$ cat src/rtl/spi_master_cfg.sv
// Full-duplex SPI master: one chip-select-framed word per accepted start, with
// compile-time word width, SCK half-period divider and CPOL/CPHA mode.
//
// state | meaning
// IDLE  | cs high, sck at CPOL, waiting for start
// SETUP | cs low, one half-period before sck edge 1
// SHIFT | sck toggles every HALF_DIV cycles, edges 1..2*DATA_W
// HOLD  | sck back at CPOL, cs held low one half-period before done
module spi_master_cfg #(
    parameter int DATA_W   = 8,
    parameter int HALF_DIV = 2,
    parameter bit CPOL     = 1'b1,
    parameter bit CPHA     = 1'b0
) (
    input  logic              clk,
    input  logic              reset,
    input  logic              start,
    input  logic [DATA_W-1:0] tx_data,
    output logic [DATA_W-1:0] rx_data,
    output logic              busy,
    output logic              done,
    output logic              sck,
    output logic              mosi,
    input  logic              miso,
    output logic              cs
);

    typedef enum logic [1:0] {IDLE, SETUP, SHIFT, HOLD} state_t;

    localparam int DIV_W  = $clog2(HALF_DIV + 1);
    localparam int EDGE_W = $clog2(2 * DATA_W + 1);
    localparam logic [DIV_W-1:0]  DIV_LOAD   = DIV_W'(HALF_DIV - 1);
    localparam logic [EDGE_W-1:0] EDGE_FINAL = EDGE_W'(2 * DATA_W);

    state_t              state;
    logic [DIV_W-1:0]    div_cnt;
    logic [EDGE_W-1:0]   edge_cnt;
    logic [DATA_W-1:0]   tx_sr;
    logic [DATA_W-1:0]   rx_sr;
    logic                div_tc;
    logic [EDGE_W-1:0]   edge_nxt;
    logic                edge_odd;
    logic                sample_edge;
    logic                drive_edge;

    // edge_nxt is the number of the sck edge registered when div_tc is high
    assign div_tc      = (div_cnt == '0);
    assign edge_nxt    = edge_cnt + 1'b1;
    assign edge_odd    = edge_nxt[0];
    assign sample_edge = CPHA ? ~edge_odd : edge_odd;
    assign drive_edge  = CPHA ? edge_odd : (~edge_odd && (edge_nxt != EDGE_FINAL));

    always_ff @(posedge clk) begin
        if (reset) begin
            state    <= IDLE;
            div_cnt  <= DIV_LOAD;
            edge_cnt <= '0;
            tx_sr    <= '0;
            rx_sr    <= '0;
            rx_data  <= '0;
            sck      <= CPOL;
            mosi     <= 1'b1;
            cs       <= 1'b1;
            busy     <= 1'b0;
            done     <= 1'b0;
        end else begin
            done <= 1'b0;
            case (state)
                IDLE: begin
                    if (start) begin
                        // with CPHA=0 the MSB goes out now, so the register
                        // holds the remaining bits ready for the even edges
                        tx_sr    <= CPHA ? tx_data : {tx_data[DATA_W-2:0], 1'b0};
                        mosi     <= CPHA ? 1'b1 : tx_data[DATA_W-1];
                        rx_sr    <= '0;
                        div_cnt  <= DIV_LOAD;
                        edge_cnt <= '0;
                        sck      <= CPOL;
                        cs       <= 1'b0;
                        busy     <= 1'b1;
                        state    <= SETUP;
                    end
                end
                SETUP, SHIFT: begin
                    if (div_tc) begin
                        div_cnt  <= DIV_LOAD;
                        edge_cnt <= edge_nxt;
                        sck      <= ~sck;
                        if (sample_edge) begin
                            rx_sr <= {rx_sr[DATA_W-2:0], miso};
                        end
                        if (drive_edge) begin
                            mosi  <= tx_sr[DATA_W-1];
                            tx_sr <= {tx_sr[DATA_W-2:0], 1'b0};
                        end
                        state <= (edge_nxt == EDGE_FINAL) ? HOLD : SHIFT;
                    end else begin
                        div_cnt <= div_cnt - 1'b1;
                    end
                end
                HOLD: begin
                    if (div_tc) begin
                        cs      <= 1'b1;
                        mosi    <= 1'b1;
                        busy    <= 1'b0;
                        done    <= 1'b1;
                        rx_data <= rx_sr;
                        state   <= IDLE;
                    end else begin
                        div_cnt <= div_cnt - 1'b1;
                    end
                end
                default: state <= IDLE;
            endcase
        end
    end

endmodule

$ cat config.mk
export PLATFORM = ihp-sg13g2
export DESIGN_NAME = spi_master_cfg
export DESIGN_NICKNAME = d
export VERILOG_FILES = /design/src/rtl/spi_master_cfg.sv
export SDC_FILE = /design/constraint.sdc
export NUM_CORES = 1
export LEC_CHECK = 0
export BUFFER_PORTS_ARGS = -buffer_cell sg13g2_buf_2
export CORE_ASPECT_RATIO = 1.5
export CORE_MARGIN = 20
export CORE_UTILIZATION = 40
export CTS_BUF_LIST = sg13g2_buf_2
export DETAILED_ROUTE_END_ITERATION = 16
export PLACE_DENSITY = 0.57
export SYNTH_ARGS = -nofsm -noshare
export SYNTH_HDL_FRONTEND = slang
export SYNTH_SLANG_ARGS = --single-unit
$ cat constraint.sdc
create_clock -name clk -period 3.4 [get_ports clk]
set_clock_uncertainty 0.1 [all_clocks]
set_input_delay 0.17 -clock clk [delete_from_list [all_inputs] [get_ports clk]]
set_output_delay 0.17 -clock clk [all_outputs]
set_load 0.01 [all_outputs]
==> flow_summary.json, run 1 <==
{
  "outcome": "complete, no violations",
  "placementRows": 29,
  "diodes": 0,
  "yosysSeqAreaShare_pct": 52.0,
  "finalSetupTns_ns": 0,
  "peakVddDrop_mv": 1.12,
  "drtPass1Iterations": 4,
  "clk_pin_slew_worst_paths_ns": 0.07,
  "num_tap_cells": 0,
  "grt_pass1_wl_um": 9600,
  "worstPathMaxFanout": 8,
  "crit_start": "state[1]$_SDFFE_PP0P_",
  "timing.final.crit_period_ns": 1.41,
  "cp_cell_sequence": "xnor2_1 > nor3_1 > nor2_2 > mux2_1",
  "cts_max_path_buffers": 2,
  "drt-initial-drc-count": 71,
  "top_usage_layer": "Metal2",
  "critPathArrivalTime_ns": 1.44,
  "drive_above_1_share_pct": 12.3,
  "post_drt_wl_per_cell_um": 20.5,
  "hold_viol_final": 0,
  "die_x_um": 116,
  "rsz0062_at_grt": "false",
  "nets": 296,
  "cp_slowest_stage_delay_ns": 0.35,
  "finalPower_uw": 846,
  "synth-simple-area-share_pct": 22.1,
  "vias": 1515,
  "avgViaCountPerCell": 5.32,
  "fillers": 526,
  "ios": 25,
  "grt_util_metal3_pct": 6.98,
  "overflow": 0,
  "min_period_over_period_pct": 41.5,
  "grtUsagemetal2_pct": 13.6,
  "grt_start_max_net_pins": 9,
  "slew_violations": 0,
  "synth_comb_area_leader": "simple AND/OR/NAND/NOR gates",
  "fin_area_sq_mm": 0.00410,
  "synth_cells": 209,
  "ys_seq_elements": 37,
  "p_leak_uw": 0.270,
  "root_buffer": "buf_2",
  "whs_path_depth": 3,
  "crit_path_start_kind": "flip-flop",
  "worstMarginPinSlew_ns": 0.383,
  "path_buf_inv": 0,
  "rr_endpoint": "rx_sr[4]$_SDFFE_PP0P_",
  "numClockSinks": 37,
  "maxCapViolations": 0,
  "metal4_usage_pct": 0,
  "grt_pass1_vias": 1559,
  "cts_tree": "done",
  "hold_buffers": 1,
  "power_density_mw_per_mm2": 207,
  "wirelength_um": 5850,
  "drcViolationCount": 0,
  "min_from": "miso",
  "syn_area_sq_mm": 0.00349,
  "htreeDepth": 3,
  "synth_ff_type": "dfrbpq_1",
  "worst_setup_path_end_kind": "flip-flop",
  "antenna_left": 0,
  "synth_cell_types": 29,
  "die_h_um": 154,
  "ys.warnings.count": 1,
  "cp_top_family": "XOR/XNOR gates",
  "synth_area_per_cell_sq_um": 16.7,
  "place.gp.congestion": 0.492,
  "fmax_ghz": 0.709,
  "r2r-start": "state[1]$_SDFFE_PP0P_",
  "worstPathRequired_ns": 3.43,
  "track_usage_pct": 4.93,
  "area_growth_pct": 17.4,
  "hold_path_class": "input pin to flip-flop",
  "synth-xor-area-share_pct": 1.25,
  "cts-buffers-inserted": 9,
  "placed_area_sq_mm": 0.00396,
  "antenna_found_initial": 0,
  "clock_latency_ns": 0.25,
  "timing.reg2reg.setup_slack_ns": 1.99,
  "finalSetupViolations": 0,
  "dieArea_sq_mm": 0.0179,
  "slowest_stage": "xnor2_1",
  "io_buffers": 24,
  "initial_core_util_pct": 42.0,
  "fanout_violations": 0,
  "synth_compound_area_share_pct": 12.6,
  "core_sq_mm": 0.00831,
  "cts.repair.resized": 0,
  "post-cts-setup-buffer-count": 0,
  "hpwl_um": 4490,
  "synthMuxAreaShare_pct": 8.32,
  "worst-setup-path-type": "flip-flop to flip-flop",
  "worstHoldEndpoint": "rx_sr[0]$_SDFFE_PP0P_",
  "max_slew_margin_pct": 84.7,
  "rr_worst_depth": 4
}
worst max path at each step:
| stage | endpoint | slack (ns) | depth (start not counted) |
|---|---|---|---|
| 2_1_floorplan | edge_cnt[3]$_SDFFE_PP0P_ | 2.23 | 5 |
| 3_3_place_gp | rx_sr[4]$_SDFFE_PP0P_ | 2.03 | 4 |
| 3_5_place_dp | rx_sr[4]$_SDFFE_PP0P_ | 2.02 | 4 |
| 4_1_cts | rx_sr[4]$_SDFFE_PP0P_ | 1.98 | 4 |
| 5_1_grt | rx_sr[3]$_SDFFE_PP0P_ | 1.90 | 4 |
| 6_report | rx_sr[4]$_SDFFE_PP0P_ | 1.99 | 4 |
area by class of cell:
class	instances	area [sq um]	area share, %
Clock buffer	9	81.6	1.99
Multi-Input combinational cell	155	1540	37.7
Timing Repair Buffer	39	345	8.42
Sequential cell	37	1810	44.3
Tie cell	37	269	6.56
Clock inverter	3	16.3	0.399
Inverter	5	27.2	0.665
metal layers:
metal | up-vias | wire length, um
Metal3 | 24 | 2400
Metal4 | 0 | 154
Metal2 | 642 | 3290
Metal5 | - | 0
Metal1 | 849 | -
synthesized netlist by cell type (3+ instances only):
master / number / area, sq um
nand2_1: 32 / 232
dfrbpq_1: 37 / 1810
a22oi_1: 3 / 32.5
and2_1: 8 / 72.6
nor3_1: 4 / 36.3
o21ai_1: 14 / 127
buf_1: 7 / 50.8
a21o_1: 3 / 38.1
nor2b_1: 18 / 163
mux2_1: 16 / 290
a21oi_1: 25 / 227
inv_1: 5 / 27.2
nor2_1: 12 / 87.1
flip-flops by register name, summed over array words and instances (netlist names):
signal	cells
state	2
rx_sr	8
mosi	1
rx_data	8
busy	1
edge_cnt	5
cs	1
tx_sr	7
div_cnt	2
done	1
sck	1
tightest hold or removal path, delay by kind of cell:
kind,cells,cell delay (ns)
buf+inv,1,0.06
mux,1,0.10
simple gates,1,0.07
power by group:
group | total (uW) | internal (uW) | switching (uW)
logic | 87.1 | 37.9 | 49.2
registers | 606 | 599 | 7.29
clock network | 153 | 54.7 | 97.9
total | 846 | 692 | 154
placed cells by master, fill, tap and decap left out, types with 2 or more instances in the layout:
cell and count:
dfrbpq_1 37, tiehi 37, buf_2 33, nand2_1 32, a21oi_1 25, nor2b_1 18
mux2_1 16, o21ai_1 14, buf_1 13, nor2_1 12, inv_1 8, and2_1 8
nor3_1 4, a22oi_1 3, a21o_1 3, or3_1 2, nand2b_1 2, or2_1 2
xnor2_1 2, nand3_1 2, and3_1 2, nand4_1 2, dlygate4sd3_1 2
per-stage QoR:
| step | setup WS, ns | std cells | hold WS, ns | util [%] |
|---|---|---|---|---|
| floorplan | 2.23 | 245 | 0.170 | - |
| global placement | 2.03 | 271 | 0.177 | 47.7 |
| detailed placement | 2.02 | 271 | 0.178 | 47.7 |
| CTS | 1.98 | 284 | 0.000170 | 49.1 |
| global route | 1.90 | 285 | 0.0560 | 49.3 |
| finish | 1.99 | 285 | 0.0831 | 49.3 |
kinds of logic after synthesis:
family,count (synthesis)
simple gates,90
compound gates,46
flops,37
mux,16
buf+inv,16
xor+xnor,3
other cells,1
(Power assumes the default switching activity.)
==> inputs of run 2 (changes only) <==
--- a/config.mk
+++ b/config.mk
@@ -5,13 +5,14 @@
 export SDC_FILE = /design/constraint.sdc
 export NUM_CORES = 1
 export LEC_CHECK = 0
+export ABC_AREA = 1
 export BUFFER_PORTS_ARGS = -buffer_cell sg13g2_buf_2
 export CORE_ASPECT_RATIO = 1.5
 export CORE_MARGIN = 20
 export CORE_UTILIZATION = 40
 export CTS_BUF_LIST = sg13g2_buf_2
 export DETAILED_ROUTE_END_ITERATION = 16
-export PLACE_DENSITY = 0.57
+export PLACE_DENSITY = 0.58
 export SYNTH_ARGS = -nofsm -noshare
 export SYNTH_HDL_FRONTEND = slang
 export SYNTH_SLANG_ARGS = --single-unit
==> constraint.sdc (replaced) <==
create_clock -name clk -period 1.4 [get_ports clk]
set_clock_uncertainty 0.1 [all_clocks]
set_input_delay 0.07 -clock clk [delete_from_list [all_inputs] [get_ports clk]]
set_output_delay 0.07 -clock clk [all_outputs]
set_load 0.01 [all_outputs]
==> run 2 against run 1 <==
Compared with the run above: register-to-register slack worse by 1.8 ns; design area fell by 0.18%; power rose to 2.7 times the previous value; critical path depth rose by 5; non-clock buffer count rose by 3; utilization increased by 0.54 points.
==> flow_summary.json, run 2 <==
{
  "outcome": "complete, no violations",
  "slew_violations": 0,
  "clk_pin_slew_worst_paths_ns": 0.06,
  "placed_area_sq_mm": 0.00392,
  "post_drt_wl_per_cell_um": 17.1,
  "io_buffers": 24,
  "rr_worst_depth": 9,
  "power_density_mw_per_mm2": 561,
  "rsz0062_at_grt": "false",
  "die_h_um": 153,
  "fin_hold_ws_ns": 0.0275,
  "worstMarginPinSlew_ns": 0.176,
  "max_slew_margin_pct": 93.0,
  "grt_start_max_net_pins": 9,
  "synth_top_area_share_pct": 53.1,
  "critPathArrivalTime_ns": 1.29,
  "synth_top_area_cell": "dfrbpq_1",
  "diodes": 0,
  "min_period_over_period_pct": 89.1,
  "syn_area_sq_mm": 0.00341,
  "drcViolationCount": 0,
  "htreeDepth": 3,
  "overflow": 0,
  "synth_area_per_cell_sq_um": 14.5,
  "track_usage_pct": 4.77,
  "grt_pass1_wl_um": 9250,
  "cts_tree": "done",
  "grt_pass1_vias": 1547,
  "worstPathRequired_ns": 1.44,
  "dieArea_sq_mm": 0.0177,
  "hold_viol_final": 0,
  "yosysMostFrequentCell": "nand2_1",
  "cts-buffers-inserted": 9,
  "nets": 332,
  "crit_path_start_kind": "flip-flop",
  "drive_above_1_share_pct": 15.9,
  "rr_endpoint": "rx_sr[5]$_SDFFE_PP0P_",
  "core_sq_mm": 0.00821,
  "ys_seq_elements": 37,
  "worst_setup_path_end_kind": "flip-flop",
  "worstHoldEndpoint": "mosi$_SDFFE_PP1P_",
  "top_regs": "rx_data: 8 flops, rx_sr: 8 flops, tx_sr: 7 flops",
  "maxCapViolations": 0,
  "hpwl_um": 4220,
  "avgViaCountPerCell": 4.66,
  "synth_common_cells": "nand2_1 (56), dfrbpq_1 (37), nor2_1 (35)",
  "peakVddDrop_mv": 5.00,
  "p_leak_uw": 0.270,
  "synth_ff_type": "dfrbpq_1",
  "drt-initial-drc-count": 62,
  "timing.final.crit_period_ns": 1.25,
  "numClockSinks": 37,
  "area_growth_pct": 19.7,
  "initial_core_util_pct": 41.6,
  "finalSetupTns_ns": 0,
  "worstPathMaxFanout": 8,
  "finalSetupViolations": 0,
  "crit_cells": 9,
  "cp_slowest_stage_delay_ns": 0.22,
  "whs_path_depth": 5,
  "ys.warnings.count": 1,
  "synth_cells": 236,
  "antenna_found_initial": 0,
  "fmax_ghz": 0.801,
  "post-cts-setup-buffer-count": 0,
  "fin_area_sq_mm": 0.00409,
  "num_tap_cells": 0,
  "hold_path_class": "input pin to flip-flop",
  "wirelength_um": 5500,
  "yosysSeqAreaShare_pct": 53.1,
  "slowest_stage": "dfrbpq_1",
  "root_buffer": "buf_2",
  "r2r-start": "state[1]$_SDFFE_PP0P_",
  "die_x_um": 115,
  "fanout_violations": 0,
  "cp_cell_sequence": "nor2_2 > nand2_2 > nand2_2 > nand2_2 > a21oi_2 > buf_2 > nand2_2 > nand2_1 > nor2_2",
  "path_buf_inv": 1,
  "antenna_left": 0,
  "worst-setup-path-type": "flip-flop to flip-flop",
  "ios": 25,
  "cts_max_path_buffers": 2,
  "synth_area_leaders": "dfrbpq_1 (53%), nand2_1 (12%), nor2_1 (7.4%)",
  "min_from": "tx_data[7]",
  "drtPass1Iterations": 4,
  "placementRows": 29,
  "mostFrequentLayoutCells": "nand2_1 (56), dfrbpq_1 (37), tiehi (37), nor2_1 (35), buf_2 (34)",
  "synth_cell_types": 24,
  "timing.reg2reg.setup_slack_ns": 0.15,
  "final_common_cell": "nand2_1",
  "place.gp.congestion": 0.477,
  "clock_latency_ns": 0.25,
  "cp_top_family": "simple AND/OR/NAND/NOR gates",
  "vias": 1496,
  "cpMostUsedCell": "nand2_2"
}
[run 2: changes by cell type in the layout (fill, tap and decap cells not counted), sizes merged, moves of 11 or more]
cell	before	now
inv	8	34
nor2	13	41
nand3	2	13
nand2	32	64
mux2	16	0
a21oi	25	9
[run 2: worst max path at each step]
stage               slack [ns]                  start               endpoint
global route              0.02  state[1]$_SDFFE_PP0P_  rx_sr[6]$_SDFFE_PP0P_
floorplan                 0.27  state[1]$_SDFFE_PP0P_  rx_sr[5]$_SDFFE_PP0P_
finish                    0.15  state[1]$_SDFFE_PP0P_  rx_sr[5]$_SDFFE_PP0P_
CTS                        0.1  state[1]$_SDFFE_PP0P_  rx_sr[5]$_SDFFE_PP0P_
global placement          0.17  state[1]$_SDFFE_PP0P_  tx_sr[7]$_SDFFE_PP0P_
detailed placement        0.12  state[0]$_SDFFE_PP0P_  rx_sr[7]$_SDFFE_PP0P_
[run 2: cell type report]
| class | count | area, sq um |
|---|---|---|
| Fill cell | 508 | 4120 |
| Sequential cell | 37 | 1810 |
| Multi-Input combinational cell | 162 | 1350 |
| Timing Repair Buffer | 42 | 386 |
| Tie cell | 37 | 269 |
| Inverter | 31 | 171 |
| Clock buffer | 9 | 81.6 |
| Clock inverter | 3 | 16.3 |
[run 2: tightest hold or removal path, stage by stage]
cell and delay [ns]:
buf_2 0.06, inv_1 0.03, a22oi_1 0.07, nand3_1 0.05, nand3_1 0.06
[run 2: timing repair]
action | 4_1_cts | 5_1_grt
setup endpoints to repair | 0 | 5
gates resized for setup | 0 | 1
hold buffers | 4 | 0
hold endpoints to repair | 13 | 0
[run 2: power by group]
| part | internal (uW) | switching, uW | total (uW) |
|---|---|---|---|
| registers | 1530 | 31.4 | 1560 |
| clock network | 133 | 231 | 364 |
| logic | 147 | 218 | 365 |
[run 2: cells by family (layout without fill, tap and decap cells)]
family	after synthesis	count (layout)	share of synthesized area (%)
AND/OR/NAND/NOR	137	137	32.5
AO/OA/AOI/OAI	25	25	7.12
flip-flops	37	37	53.1
other	1	37	0.213
buffers and inverters	36	85	7.12
[run 2: per-stage QoR]
| stage | utilization, % | power (uW) | instances | setup WS [ns] |
|---|---|---|---|---|
| 5_1_grt | 49.8 | 2420 | 321 | 0.0212 |
| 3_5_place_dp | 47.8 | 1940 | 305 | 0.120 |
| 3_3_place_gp | 47.8 | 1940 | 305 | 0.169 |
| 2_1_floorplan | - | 1850 | 272 | 0.270 |
| 4_1_cts | 49.8 | 2310 | 321 | 0.0984 |
| 6_report | 49.8 | 2290 | 321 | 0.152 |
[run 2: per-layer routing]
layer   wire length (um)  GRT usage [%]  vias up  share of wire [%]
Metal3              2140           6.75        4                 39
Metal2              3340           13.2      606                 61
Metal1                 -              -      886                  -
Metal4                11              0        0               0.20
Metal5                 0              0        -                  0
==> inputs of run 3 (changes only) <==
--- a/config.mk
+++ b/config.mk
@@ -13,6 +13,7 @@
 export CTS_BUF_LIST = sg13g2_buf_2
 export DETAILED_ROUTE_END_ITERATION = 16
 export PLACE_DENSITY = 0.58
+export RECOVER_POWER = 100
 export SYNTH_ARGS = -nofsm -noshare
 export SYNTH_HDL_FRONTEND = slang
 export SYNTH_SLANG_ARGS = --single-unit
==> run 3 against run 2 <==
Compared with the run above: first-iteration DRC count rose by 32%; sequential share of layout area up 0.34 points; power shrank 0.24%; critical path depth is the same; worst hold slack barely moved; clock-buffer cell count is the same; maximum frequency decreased by 0.29%; design area fell by 0.75%; largest cell class unchanged; highest routed layer unchanged.
==> flow_summary.json, run 3 (synthesis results as in run 2) <==
{
  "outcome": "complete, no violations",
  "worst-setup-path-type": "flip-flop to flip-flop",
  "post-cts-setup-buffer-count": 0,
  "grt_pass1_wl_um": 9250,
  "hold_path_class": "input pin to flip-flop",
  "maxCapViolations": 0,
  "fmax_ghz": 0.799,
  "hold_viol_final": 0,
  "cp_cell_sequence": "nor2_2 > nand2_2 > nand2_2 > nand2_2 > a21oi_2 > buf_2 > nand2_1 > nand2_1 > nor2_2",
  "peakVddDrop_mv": 5.00,
  "worstMarginPinSlew_ns": 0.175,
  "area_growth_pct": 18.8,
  "crit_path_start_kind": "flip-flop",
  "whs_path_depth": 5,
  "wl_metal2_um": 3350,
  "hpwl_um": 4220,
  "place.gp.congestion": 0.477,
  "post_drt_wl_per_cell_um": 17.1,
  "vias": 1493,
  "path_buf_inv": 1,
  "top_regs": "rx_data: 8 flops, rx_sr: 8 flops, tx_sr: 7 flops",
  "fanout_violations": 0,
  "timing.final.crit_period_ns": 1.25,
  "cp_slowest_stage_delay_ns": 0.22,
  "min_period_over_period_pct": 89.4,
  "root_buffer": "buf_2",
  "worstHoldEndpoint": "mosi$_SDFFE_PP1P_",
  "worstPathMaxFanout": 8,
  "finalSetupTns_ns": 0,
  "overflow": 0,
  "fin_hold_ws_ns": 0.0275,
  "track_usage_pct": 4.77,
  "avgViaCountPerCell": 4.65,
  "rr_endpoint": "rx_sr[5]$_SDFFE_PP0P_",
  "dieArea_sq_mm": 0.0177,
  "max_slew_margin_pct": 93.0,
  "worst_setup_path_end_kind": "flip-flop",
  "finalNonFillerCells": 321,
  "ios": 25,
  "numClockSinks": 37,
  "htreeDepth": 3,
  "grt_pass1_vias": 1547,
  "slowest_stage": "dfrbpq_1",
  "finalPower_uw": 2290,
  "initial_core_util_pct": 41.6,
  "drcViolationCount": 0,
  "num_tap_cells": 0,
  "die_h_um": 153,
  "slew_violations": 0,
  "antenna_found_initial": 0,
  "worstPathRequired_ns": 1.44,
  "wl_metal4_um": 3,
  "cp_top_family": "simple AND/OR/NAND/NOR gates",
  "drt-initial-drc-count": 82,
  "mostFrequentLayoutCells": "nand2_1 (58), dfrbpq_1 (37), tiehi (37), nor2_1 (35), inv_1 (33)",
  "drtPass1Iterations": 4,
  "diodes": 0,
  "clock_latency_ns": 0.25,
  "power_density_mw_per_mm2": 563,
  "nets": 332,
  "placementRows": 29,
  "fillers": 513,
  "die_x_um": 115,
  "min_from": "tx_data[7]",
  "core_sq_mm": 0.00821,
  "clk_pin_slew_worst_paths_ns": 0.06,
  "r2r-start": "state[1]$_SDFFE_PP0P_",
  "cpMostUsedCell": "nand2_2",
  "cts_tree": "done",
  "utilization_pct": 49.4,
  "critPathArrivalTime_ns": 1.29,
  "place_inst": 305,
  "p_leak_uw": 0.270,
  "metal3_length_um": 2140,
  "wirelength_um": 5490,
  "cts_max_path_buffers": 2,
  "rsz0062_at_grt": "false",
  "io_buffers": 24,
  "timing.reg2reg.setup_slack_ns": 0.15,
  "drive_above_1_share_pct": 11.2,
  "cts-buffers-inserted": 9,
  "rr_worst_depth": 9,
  "grt_start_max_net_pins": 9,
  "antenna_left": 0,
  "finalSetupViolations": 0,
  "final_common_cell": "nand2_1"
}
==> run 3: changes by cell type in the layout (fill, tap and decap cells not counted) <==
cell and delta:
buf_1 +13, buf_2 -13, nand2_1 +2, nand2_2 -2
==> run 3: report_power, final <==
group          total, uW  switching (uW)  internal (uW)
logic                360             216            144
clock network        364             231            133
registers           1560            31.1           1530
==> run 3: per-stage QoR <==
stage          cell area (sq um)  setup WS [ns]
6_report                    4060          0.148
3_5_place_dp                3920          0.120
4_1_cts                     4090         0.0984
5_1_grt                     4060         0.0270
3_3_place_gp                3920          0.169
2_1_floorplan               3680          0.270
==> run 3: metal layers <==
metal / up-vias / share of wire (%) / GRT usage [%]
Metal1: 887 / - / -
Metal2: 604 / 61 / 13.2
Metal3: 2 / 39 / 6.75
Metal4: 0 / 0.055 / 0
Metal5: - / 0 / 0
==> run 3: what timing repair did <==
action,4_1_cts,5_1_grt
hold buffers,4,0
endpoints found under the setup margin,0,5
resized for setup,0,1
hold endpoints to repair,13,0
==> run 3: worst max path at each step <==
| stage | start | to | slack, ns | cells after the start |
|---|---|---|---|---|
| after floorplan | state[1]$_SDFFE_PP0P_ | rx_sr[5]$_SDFFE_PP0P_ | 0.27 | 9 |
| after global placement | state[1]$_SDFFE_PP0P_ | tx_sr[7]$_SDFFE_PP0P_ | 0.17 | 9 |
| after detailed placement | state[0]$_SDFFE_PP0P_ | rx_sr[7]$_SDFFE_PP0P_ | 0.12 | 9 |
| after CTS | state[1]$_SDFFE_PP0P_ | rx_sr[5]$_SDFFE_PP0P_ | 0.1 | 9 |
| after global routing | state[1]$_SDFFE_PP0P_ | rx_sr[5]$_SDFFE_PP0P_ | 0.03 | 9 |
| final | state[1]$_SDFFE_PP0P_ | rx_sr[5]$_SDFFE_PP0P_ | 0.15 | 9 |
==> run 3: layout make-up <==
type | instances | area, sq um | area share (%)
flip-flops and latches | 37 | 1810 | 44.7
multi-input cells | 162 | 1340 | 33.1
repair buffers | 42 | 363 | 8.94
tie cells | 37 | 269 | 6.62
inverters | 31 | 171 | 4.20
clock buffers | 9 | 81.6 | 2.01
clock inverters | 3 | 16.3 | 0.403
==> run 3: tightest hold or removal path: cells and delay by family <==
| family | cells | cell delay (ns) |
|---|---|---|
| AND/OR/NAND/NOR | 2 | 0.11 |
| buffers and inverters | 2 | 0.09 |
| AO/OA/AOI/OAI | 1 | 0.07 |
